`src/rtl/pc_int_sequencer.sv`:
```
// Program counter, condition flag and prioritised, nestable interrupt sequencer for jacaranda-8.
// Define PC_SEQ_NESTING_EN for multi-level nesting and preemption; otherwise a single ISR level is used.
module pc_int_sequencer #(
  parameter int ADDR_W      = 8,
  parameter int N_IRQ       = 4,
  parameter int STACK_DEPTH = 2,
  parameter int VEC_STRIDE  = 4
) (
  input  logic              clock,
  input  logic              reset,
  input  logic              i_jmpEn,
  input  logic              i_jeEn,
  input  logic              i_ret,
  input  logic [ADDR_W-1:0] i_target,
  input  logic              i_flagWEn,
  input  logic              i_flagWData,
  input  logic              i_gie,
  input  logic [N_IRQ-1:0]  i_irqReq,
  input  logic [N_IRQ-1:0]  i_irqMask,
  input  logic [ADDR_W-1:0] i_vecBase,
  output logic [ADDR_W-1:0] o_pc,
  output logic              o_flag,
  output logic [N_IRQ-1:0]  o_intAck,
  output logic              o_inIsr,
  output logic [2:0]        o_depth,
  output logic              o_stackErr
);

`ifdef PC_SEQ_NESTING_EN
  localparam int EFF_DEPTH = STACK_DEPTH;
`else
  // Single-level mode ignores STACK_DEPTH; both arms of the select give one entry.
  localparam int EFF_DEPTH = (STACK_DEPTH > 1) ? 1 : 1;
`endif

  localparam int PW = $clog2(N_IRQ + 1);
  localparam int EW = ADDR_W + 1 + PW;
  localparam logic [ADDR_W-1:0] STRIDE_A = ADDR_W'(VEC_STRIDE);

  logic [ADDR_W-1:0] r_pc;
  logic              r_flag;
  logic [PW-1:0]     r_curPrio;
  logic [2:0]        r_depth;
  logic [N_IRQ-1:0]  r_intAck;
  logic              r_stackErr;
  logic [EW-1:0]     r_stack [EFF_DEPTH];

  logic [N_IRQ-1:0]  w_pending;
  logic [PW-1:0]     w_winner;
  logic              w_take;
  logic [ADDR_W-1:0] w_pcInc;
  logic [ADDR_W-1:0] w_nextPc;
  logic [ADDR_W-1:0] w_vecPc;
  logic [N_IRQ-1:0]  w_ackVec;
  logic [EW-1:0]     w_push;
  logic [EW-1:0]     w_top;

  assign w_pending = i_irqReq & i_irqMask;

  // Lowest pending index wins; N_IRQ means nothing pending and never beats cur_prio.
  always_comb begin
    w_winner = PW'(N_IRQ);
    for (int i = N_IRQ - 1; i >= 0; i--) begin
      if (w_pending[i]) w_winner = PW'(i);
    end
  end

  assign w_take   = i_gie & ~i_ret & (w_winner < r_curPrio) & (r_depth < 3'(EFF_DEPTH));
  assign w_pcInc  = r_pc + 1'b1;
  assign w_nextPc = (i_jmpEn | (i_jeEn & r_flag)) ? i_target : w_pcInc;
  assign w_vecPc  = i_vecBase + ADDR_W'(w_winner) * STRIDE_A;
  assign w_ackVec = N_IRQ'(1) << w_winner;
  assign w_push   = {w_nextPc, r_flag, r_curPrio};

  always_comb begin
    w_top = '0;
    for (int e = 0; e < EFF_DEPTH; e++) begin
      if (r_depth == 3'(e + 1)) w_top = r_stack[e];
    end
  end

  // Stack contents carry no reset; only the depth counter decides what is valid.
  always_ff @(posedge clock) begin
    if (w_take) begin
      for (int e = 0; e < EFF_DEPTH; e++) begin
        if (r_depth == 3'(e)) r_stack[e] <= w_push;
      end
    end
  end

  always_ff @(posedge clock or posedge reset) begin
    if (reset) begin
      r_pc       <= '0;
      r_flag     <= 1'b0;
      r_curPrio  <= PW'(N_IRQ);
      r_depth    <= '0;
      r_intAck   <= '0;
      r_stackErr <= 1'b0;
    end else begin
      r_intAck <= w_take ? w_ackVec : '0;
      if (w_take) begin
        r_pc      <= w_vecPc;
        r_flag    <= 1'b0;
        r_curPrio <= w_winner;
        r_depth   <= r_depth + 3'd1;
      end else if (i_ret) begin
        if (r_depth != 3'd0) begin
          r_pc      <= w_top[EW-1 -: ADDR_W];
          r_flag    <= w_top[PW];
          r_curPrio <= w_top[PW-1:0];
          r_depth   <= r_depth - 3'd1;
        end else begin
          r_pc       <= w_pcInc;
          r_stackErr <= 1'b1;
        end
      end else if (i_jeEn && !i_jmpEn) begin
        r_pc   <= r_flag ? i_target : w_pcInc;
        r_flag <= 1'b0;
      end else begin
        r_pc <= i_jmpEn ? i_target : w_pcInc;
        if (i_flagWEn) r_flag <= i_flagWData;
      end
    end
  end

  assign o_pc       = r_pc;
  assign o_flag     = r_flag;
  assign o_intAck   = r_intAck;
  assign o_depth    = r_depth;
  assign o_inIsr    = (r_depth != 3'd0);
  assign o_stackErr = r_stackErr;

endmodule
```
`config.mk`:
```
export PLATFORM = ihp-sg13g2
export DESIGN_NAME = pc_int_sequencer
export DESIGN_NICKNAME = d
export VERILOG_FILES = /design/src/rtl/pc_int_sequencer.sv
export SDC_FILE = /design/constraint.sdc
export NUM_CORES = 1
export LEC_CHECK = 0
export ABC_AREA = 1
export BUFFER_PORTS_ARGS = -buffer_cell sg13g2_buf_2
export CORE_MARGIN = 20
export CORE_UTILIZATION = 25
export DETAILED_ROUTE_END_ITERATION = 8
export GPL_ROUTABILITY_DRIVEN = 0
export HOLD_SLACK_MARGIN = 0.03
export PLACE_DENSITY = 0.52
export SYNTH_ARGS = -nofsm -noshare
export SYNTH_HDL_FRONTEND = slang
export SYNTH_SLANG_ARGS = --single-unit
```
`constraint.sdc`:
```
create_clock -name clock -period 2.12 [get_ports clock]
set_input_delay 0.212 -clock clock [delete_from_list [all_inputs] [get_ports clock]]
set_output_delay 0.212 -clock clock [all_outputs]
set_load 0.02 [all_outputs]
```
==> impl_metrics.json, run 1 <==
{
  "cts_hold_buf": 0,
  "synthTopCellsByArea": "dfrbpq_1 (48%), nand2_1 (8.5%), o21ai_1 (6.4%)",
  "layoutNonFillerInstCount": 292,
  "wl_per_cell_um": 24.81,
  "cp-end-kind": "register",
  "viasPerCell": 5.486,
  "slowest_delay_ns": 0.28,
  "numPlacedInstances": 283,
  "rsz0062_at_grt": "false",
  "drt_iter0_drc": 57,
  "ctsResizeCount": 0,
  "finalNetCount": 326,
  "fin_setup_tns_ns": 0,
  "maxCapViolCount": 0,
  "max_freq_mhz": 704.2,
  "postCtsSetupBuffers": 0,
  "slew_headroom_pct": 84.67,
  "cts_tree": "built",
  "cts_buffers": 9,
  "synth_cells": 218,
  "worst_path_max_delay_cell": "nor3_1",
  "antenna_found_initial": 0,
  "ir_worst_vdd_mv": 7.340,
  "powerDensity_mw_per_mm2": 490.9,
  "syn_area_sq_mm": 0.003259,
  "drtPass1Iterations": 4,
  "synth_flop_cell": "dfrbpq_1",
  "use_metal2_pct": 10.38,
  "cp_common_cell": "inv_1",
  "status": "completed",
  "tightest_slew_ns": 0.3844,
  "cts.clk_slew.worst_paths_ns": 0.04,
  "start_util_pct": 26.13,
  "coreArea_sq_mm": 0.01247,
  "start_kind": "register",
  "synth_most_common_cell": "nand2_1",
  "grt_max_degree": 9,
  "die_w_um": 154.2,
  "yosys.area.top_type_share_pct": 48.11,
  "track_usage_pct": 4.308,
  "drv_slew": 0,
  "worstPathRequired_ns": 2.22,
  "worst-path-max-fanout": 7,
  "area_growth_pct": 21.16,
  "overflow": 0,
  "critical_path_class": "reg2reg",
  "drv_fanout": 0,
  "finalHoldViolCount": 0,
  "syn_area_per_cell_sq_um": 14.95,
  "clock_path_buffers": 2,
  "root_buffer": "buf_4",
  "yosys_register_bits": 32,
  "clkSinkCount": 32,
  "tap_cells": 0,
  "first_global_vias": 1711,
  "synth_common_cells": "nand2_1 (38), dfrbpq_1 (32), inv_1 (23), o21ai_1 (23), nand3_1 (15)",
  "yosysWarnings": 1,
  "h-tree-depth": 3,
  "vias": 1602,
  "grt_pass1_wl_um": 11130,
  "yosys.cell_types.count": 28,
  "rows": 29,
  "drc": 0,
  "yosysTopAreaCell": "dfrbpq_1",
  "metal3_usage_pct": 7.216,
  "die_h_um": 154.2,
  "setup_viol": 0,
  "insertion_delay_ns": 0.22,
  "drive_above_1_share_pct": 26.03,
  "grt_util_metal4_pct": 0,
  "finalClockSkew_ns": 0.005011,
  "diodes": 0,
  "path_cells": "inv_1, nor3_1, nand2_1, inv_1, a22oi_1, o21ai_1, nor2_1, a21oi_1",
  "die-area_sq_mm": 0.02377,
  "hpwl_um": 5938,
  "ys_seq_area_share_pct": 48.11,
  "io_buffers": 49,
  "period_share_pct": 66.98,
  "io_pins": 50,
  "detail-route-antenna-nets": 0,
  "hold_class": "in2reg",
  "power_leakage_nw": 543.4,
  "crit_arrival_ns": 1.52,
  "busiest_layer": "Metal2",
  "period_minus_slack_ns": 1.420,
  "postRouteWirelength_um": 7244
}
==> area by class of cell <==
type | instances | area, sq um
tie | 12 | 87.09
fill | 867 | 8522
timing repair buffer | 57 | 504.4
sequential | 32 | 1568
multi-input combinational | 157 | 1519
clock buffer | 9 | 130.6
inverter | 25 | 139.7
==> cells in the final DEF, fill, tap and decap left out, types with 2 or more instances in the layout <==
cell,instances
nor2_2,3
a221oi_1,3
mux2_1,6
a21o_1,2
nor2b_1,5
xnor2_1,7
buf_4,9
and2_1,2
a21oi_1,10
nand3_1,15
o21ai_1,23
xor2_1,3
a22oi_1,4
nand2b_1,6
dfrbpq_1,32
buf_2,50
buf_1,7
tiehi,12
nor3_2,2
nor2_1,14
inv_1,23
inv_2,2
nor3_1,2
nand2_1,38
nand2_2,8
==> stage by stage <==
stage                     cell area, sq um  setup slack [ns]  power [mW]  hold slack, ns  utilization [%]
final                                 3948            0.7000       1.938          0.1650            31.66
after global routing                  3948            0.5222       2.052          0.1473            31.66
after CTS                             3948            0.6469       1.962          0.1567            31.66
after detailed placement              3818            0.5726       1.655          0.2744            30.61
after global placement                3818            0.5797       1.657          0.2739            30.61
after floorplan                       3339            0.8557       1.466          0.2682                -
==> state kept, by name (all words and copies together), names as in the netlist <==
register / cells
r_stack: 12
o_pc: 8
o_intAck: 4
o_depth: 3
r_curPrio: 3
o_flag: 1
o_stackErr: 1
==> critical path, delay by kind of cell (launching register included) <==
family / cells / cell delay [ns]
compound gates: 3 / 0.24
flops: 1 / 0.23
simple gates: 3 / 0.54
buf+inv: 2 / 0.29
==> cells by family after synthesis <==
family / share of synthesized area, %
AO/OA/AOI/OAI: 13.08
flip-flops: 48.11
buffers and inverters: 5.067
AND/OR/NAND/NOR: 25.73
multiplexers: 3.341
XOR/XNOR: 4.455
other: 0.2227
==> power by group <==
| group | total, mW | internal, mW | switching (mW) |
|---|---|---|---|
| Clock | 0.301 | 0.155 | 0.146 |
| Sequential | 1.13 | 1.05 | 0.0773 |
| Combinational | 0.508 | 0.213 | 0.295 |
| Total | 1.94 | 1.42 | 0.518 |
==> layer usage <==
layer	share of wire, %	up-vias	wire [um]
Metal5	0	-	0
Metal4	0.57	2	41
Metal3	45	13	3229
Metal2	55	707	3973
Metal1	-	880	-
==> path summary, 6_finish.rpt <==
kind | to | slack (ns) | from | depth (start not counted)
min in group asynchronous | o_stackErr$_DFFE_PP0P_ | 0.33 | reset | 2
max in group asynchronous | o_pc[7]$_DFF_PP0_ | 1.47 | reset | 3
max reg2reg | o_pc[5]$_DFF_PP0_ | 0.70 | o_depth[0]$_DFFE_PP0P_ | 8
min reg2reg | o_stackErr$_DFFE_PP0P_ | 0.28 | o_stackErr$_DFFE_PP0P_ | 1
max | o_pc[5]$_DFF_PP0_ | 0.70 | o_depth[0]$_DFFE_PP0P_ | 8
min | o_intAck[0]$_DFF_PP0_ | 0.17 | i_irqReq[0] | 3
Power figures use the tool's default switching activity.
==> run 2, diff against run 1 <==
--- a/config.mk
+++ b/config.mk
@@ -12,7 +12,7 @@
 export DETAILED_ROUTE_END_ITERATION = 8
 export GPL_ROUTABILITY_DRIVEN = 0
 export HOLD_SLACK_MARGIN = 0.03
-export PLACE_DENSITY = 0.52
+export PLACE_DENSITY = 0.54
 export SYNTH_ARGS = -nofsm -noshare
 export SYNTH_HDL_FRONTEND = slang
 export SYNTH_SLANG_ARGS = --single-unit
==> constraint.sdc (replaced) <==
create_clock -name clock -period 1.16 [get_ports clock]
set_input_delay 0.116 -clock clock [delete_from_list [all_inputs] [get_ports clock]]
set_output_delay 0.116 -clock clock [all_outputs]
set_load 0.02 [all_outputs]
==> impl_metrics.json, run 2 (synthesis results as in run 1) <==
{
  "io_pins": 50,
  "area_growth_pct": 41.65,
  "hold_depth": 3,
  "metal3_length_um": 3302,
  "max_freq_mhz": 845.9,
  "powerDensity_mw_per_mm2": 837.7,
  "finalClockSkew_ns": 0.004569,
  "cts.clk_slew.worst_paths_ns": 0.04,
  "h-tree-depth": 3,
  "drc": 0,
  "postRouteWirelength_um": 7500,
  "hpwl_um": 6191,
  "antenna_found_initial": 0,
  "worst-path-max-fanout": 3,
  "coreArea_sq_mm": 0.01247,
  "numPlacedInstances": 325,
  "fin_util_pct": 37.01,
  "period_share_pct": 101.9,
  "first_global_vias": 1902,
  "layoutNonFillerInstCount": 353,
  "fin_setup_tns_ns": -0.02217,
  "startpoint": "o_pc[0]$_DFF_PP0_",
  "clock_path_buffers": 2,
  "die_w_um": 154.2,
  "rrSetupSlack_ns": -0.02,
  "route.metal4.wl_um": 132,
  "drv_slew": 0,
  "die_h_um": 154.2,
  "wl_per_cell_um": 21.25,
  "worstPathRequired_ns": 1.27,
  "die-area_sq_mm": 0.02377,
  "mostFrequentLayoutCell": "buf_2",
  "largest_reg_flops": 12,
  "vias": 1769,
  "hold_ws_ns": 0.07062,
  "final_cell_mix": "buf_2 (57), buf_1 (52), nand2_1 (34), dfrbpq_1 (27), o21ai_1 (23)",
  "tap_cells": 0,
  "overflow": 0,
  "grt_max_degree": 9,
  "wl_metal2_um": 4066,
  "start_kind": "register",
  "drt_iter0_drc": 68,
  "drtPass1Iterations": 4,
  "cts_tree": "built",
  "power.share.clock_pct": 16.2,
  "maxCapViolCount": 0,
  "p_int_mw": 2.827,
  "r2r_end": "o_pc[6]$_DFF_PP0_",
  "final_cell_area_sq_mm": 0.004616,
  "drive_above_1_share_pct": 31.44,
  "finalHoldViolCount": 0,
  "sequentialPowerShare_pct": 52.9,
  "critical_path_class": "reg2reg",
  "power_leakage_nw": 510.9,
  "ir_worst_vdd_mv": 11.38,
  "postPlaceCellArea_sq_mm": 0.004171,
  "reg2regPathDepth": 8,
  "rsz0062_at_grt": "true",
  "drv_fanout": 0,
  "period_minus_slack_ns": 1.182,
  "clkSinkCount": 32,
  "detail-route-antenna-nets": 0,
  "p_sw_mw": 1.039,
  "tightest_slew_ns": 0.2420,
  "top_register": "r_stack",
  "root_buffer": "buf_4",
  "finalNetCount": 381,
  "track_usage_pct": 4.492,
  "insertion_delay_ns": 0.22,
  "violations": "negative setup slack",
  "power_frac_comb_pct": 30.9,
  "status": "complete, but fails checks",
  "cp-endpoint": "o_pc[6]$_DFF_PP0_",
  "rr_startpoint": "o_pc[0]$_DFF_PP0_",
  "hold_class": "in2reg",
  "cp-end-kind": "register",
  "dp_slack_ns": -0.05755,
  "cts_buffers": 9,
  "setup_viol": 1,
  "crit_arrival_ns": 1.29,
  "sw_frac_of_total_pct": 26.87,
  "setup_ws_ns": -0.02217,
  "io_buffers": 49,
  "slew_headroom_pct": 90.35,
  "fin_total_pwr_mw": 3.866,
  "start_util_pct": 26.13,
  "grt_pass1_wl_um": 11820,
  "viasPerCell": 5.011,
  "rows": 29,
  "diodes": 0
}
-- run 2: changes by cell type in the layout (fill, tap and decap cells not counted), sizes merged --
cell,delta
buf,+61
-- run 2: area by class of cell --
type / instances / area [sq um]
fill: 838 / 7855
sequential: 32 / 1577
multi-input combinational: 157 / 1562
timing repair buffer: 112 / 1054
clock buffer: 15 / 174.2
inverter: 25 / 161.5
tie: 12 / 87.09
-- run 2: per-layer routing --
layer   up-vias  GRT usage [%]  share of wire [%]
Metal4        0              0                1.8
Metal5        -              0                  0
Metal3       20          7.482                 44
Metal1     1002              -                  -
Metal2      747          10.88                 54
-- run 2: timing repair --
| action | CTS | global route |
|---|---|---|
| resized for setup | 6 | 28 |
| hold buffers | 0 | 0 |
| pin swaps | 5 | 9 |
| setup buffers | 3 | 11 |
| setup endpoints to repair | 14 | 25 |
-- run 2: critical path, stage by stage, from the launching register on --
cell,delay (ns)
dfrbpq_2,0.19
nand3_1,0.11
nor2b_2,0.10
nand3_1,0.14
buf_1,0.10
xnor2_1,0.11
mux2_1,0.17
a21oi_2,0.09
o21ai_1,0.05
-- run 2: how the worst min path moves through the flow --
| stage | end | from |
|---|---|---|
| 3_5_place_dp | o_stackErr$_DFFE_PP0P_ | o_stackErr$_DFFE_PP0P_ |
| 2_1_floorplan | o_depth[2]$_DFFE_PP0P_ | i_ret |
| 3_3_place_gp | o_stackErr$_DFFE_PP0P_ | o_stackErr$_DFFE_PP0P_ |
| 4_1_cts | o_pc[1]$_DFF_PP0_ | i_vecBase[1] |
| 6_report | o_pc[1]$_DFF_PP0_ | i_vecBase[1] |
| 5_1_grt | o_pc[1]$_DFF_PP0_ | i_vecBase[1] |
-- run 2: power groups by stage --
stage               Clock, mW  Sequential (mW)  Combinational [mW]
floorplan                   0             2.15               0.549
detailed placement          0             2.06                1.11
global route            0.697             2.07                1.33
CTS                     0.646             2.05                1.14
finish                  0.628             2.04                1.19
global placement            0             2.06                1.10
==> run 3, diff against run 2 <==
--- a/config.mk
+++ b/config.mk
@@ -7,6 +7,7 @@
 export LEC_CHECK = 0
 export ABC_AREA = 1
 export BUFFER_PORTS_ARGS = -buffer_cell sg13g2_buf_2
+export CORE_ASPECT_RATIO = 0.7
 export CORE_MARGIN = 20
 export CORE_UTILIZATION = 25
 export DETAILED_ROUTE_END_ITERATION = 8
==> impl_metrics.json, run 3 (synthesis results as in run 1) <==
{
  "status": "complete, but fails checks",
  "violations": "negative setup slack",
  "drv_fanout": 0,
  "insertion_delay_ns": 0.22,
  "clock_path_buffers": 2,
  "drv_slew": 0,
  "diodes": 0,
  "drc": 0,
  "p_int_mw": 2.796,
  "ir_worst_vdd_mv": 6.122,
  "numPlacedInstances": 325,
  "drt_iter0_drc": 54,
  "grt_max_degree": 9,
  "startpoint": "o_depth[0]$_DFFE_PP0P_",
  "viasPerCell": 5.080,
  "start_kind": "register",
  "hpwl_um": 6481,
  "rr_startpoint": "o_depth[0]$_DFFE_PP0P_",
  "final_cell_mix": "buf_1 (56), buf_2 (53), nand2_1 (36), dfrbpq_1 (27), o21ai_1 (23)",
  "rsz0062_at_grt": "true",
  "sw_frac_of_total_pct": 27.33,
  "setup_viol": 10,
  "track_usage_pct": 4.763,
  "tap_cells": 0,
  "grt_pass1_wl_um": 12330,
  "antenna_found_initial": 0,
  "power.share.clock_pct": 16.1,
  "start_util_pct": 26.44,
  "top_register": "r_stack",
  "coreArea_sq_mm": 0.01232,
  "cts_buffers": 9,
  "worstPathRequired_ns": 1.26,
  "die_h_um": 135.5,
  "power_frac_comb_pct": 30.4,
  "overflow": 0,
  "postPlaceCellArea_sq_mm": 0.004180,
  "critical_path_class": "reg2reg",
  "io_pins": 50,
  "clkSinkCount": 32,
  "period_minus_slack_ns": 1.212,
  "period_share_pct": 104.4,
  "finalClockSkew_ns": 0.006096,
  "cts.clk_slew.worst_paths_ns": 0.04,
  "root_buffer": "buf_4",
  "mostFrequentLayoutCell": "buf_1",
  "finalNetCount": 377,
  "first_global_vias": 1893,
  "hold_class": "in2reg",
  "final_cell_area_sq_mm": 0.004502,
  "slew_headroom_pct": 89.50,
  "setup_ws_ns": -0.05151,
  "area_growth_pct": 38.14,
  "maxCapViolCount": 0,
  "detail-route-antenna-nets": 0,
  "vias": 1773,
  "rows": 24,
  "powerDensity_mw_per_mm2": 854.9,
  "worst-path-max-fanout": 6,
  "cp-end-kind": "register",
  "largest_reg_flops": 12,
  "dp_slack_ns": -0.05519,
  "postRouteWirelength_um": 8023,
  "layoutNonFillerInstCount": 349,
  "power_leakage_nw": 506.8,
  "wl_per_cell_um": 22.99,
  "cts_tree": "built",
  "crit_arrival_ns": 1.31,
  "min_from": "i_vecBase[1]",
  "h-tree-depth": 3,
  "fin_setup_tns_ns": -0.2951,
  "drive_above_1_share_pct": 28.65,
  "max_freq_mhz": 825.4,
  "p_sw_mw": 1.052,
  "drtPass1Iterations": 4,
  "sequentialPowerShare_pct": 53.5,
  "tightest_slew_ns": 0.2632,
  "io_buffers": 49,
  "die_w_um": 176.5,
  "finalHoldViolCount": 0,
  "die-area_sq_mm": 0.02391
}
-- run 3: changes by cell type in the layout (fill, tap and decap cells not counted) --
cell / before / now
buf_1: 52 / 56
buf_8: 8 / 5
buf_2: 57 / 53
inv_8: 1 / 0
nor2_1: 12 / 13
buf_4: 10 / 9
inv_2: 4 / 5
nand2_1: 34 / 36
nand2_2: 12 / 10
nor2_2: 5 / 4
-- run 3: power by group through the flow --
stage               sequential, mW  clock, mW  combinational [mW]
global placement              2.07          0                1.11
global route                  2.08      0.691                1.30
detailed placement            2.07          0                1.11
CTS                           2.05      0.639                1.13
finish                        2.06      0.619                1.17
floorplan                     2.15          0               0.549
-- run 3: final timing paths --
path | endpoint | slack, ns | depth (start not counted)
hold / removal | o_pc[1]$_DFF_PP0_ | 0.07 | 3
max in group asynchronous | o_pc[0]$_DFF_PP0_ | 0.67 | 3
hold reg to reg | o_stackErr$_DFFE_PP0P_ | 0.29 | 1
setup reg to reg | r_curPrio[0]$_DFFE_PP0P_ | -0.05 | 10
setup / recovery | r_curPrio[0]$_DFFE_PP0P_ | -0.05 | 10
min in group asynchronous | o_pc[1]$_DFF_PP0_ | 0.27 | 2
-- run 3: layer usage --
| layer | wire length [um] | track usage [%] | part of all wire [%] |
|---|---|---|---|
| Metal3 | 4055 | 8.865 | 51 |
| Metal4 | 45 | 0.01960 | 0.56 |
| Metal2 | 3922 | 10.31 | 49 |
| Metal5 | 0 | 0 | 0 |
-- run 3: final cells by class --
type | count | area, sq um
tie | 12 | 87.09
clock buffer | 15 | 174.2
multi-input combinational | 157 | 1551
fill | 827 | 7822
inverter | 25 | 150.6
timing repair buffer | 108 | 961.6
sequential | 32 | 1577
-- run 3: critical path, cell delays in order, from the launching register on --
cell and delay [ns]:
dfrbpq_2 0.19, nor2_2 0.07, nand2_2 0.06, inv_2 0.04
and3_1 0.12, and2_1 0.09, nand2_2 0.10, o21ai_1 0.15
buf_1 0.14, nand3_1 0.07, nand3_1 0.05
-- run 3: timing repair --
| item | CTS | global route |
|---|---|---|
| setup endpoints to repair | 9 | 27 |
| setup buffers | 5 | 8 |
| pin swaps | 4 | 5 |
| resized for setup | 2 | 14 |
| hold buffers | 0 | 0 |
-- run 3: metrics by stage --
| step | utilization [%] | power [mW] | hold slack, ns |
|---|---|---|---|
| 6_report | 36.53 | 3.849 | 0.06958 |
| 3_3_place_gp | 33.92 | 3.177 | 0.2725 |
| 2_1_floorplan | - | 2.700 | 0.1931 |
| 3_5_place_dp | 33.92 | 3.183 | 0.2774 |
| 4_1_cts | 35.69 | 3.827 | 0.05963 |
| 5_1_grt | 36.53 | 4.069 | 0.05412 |
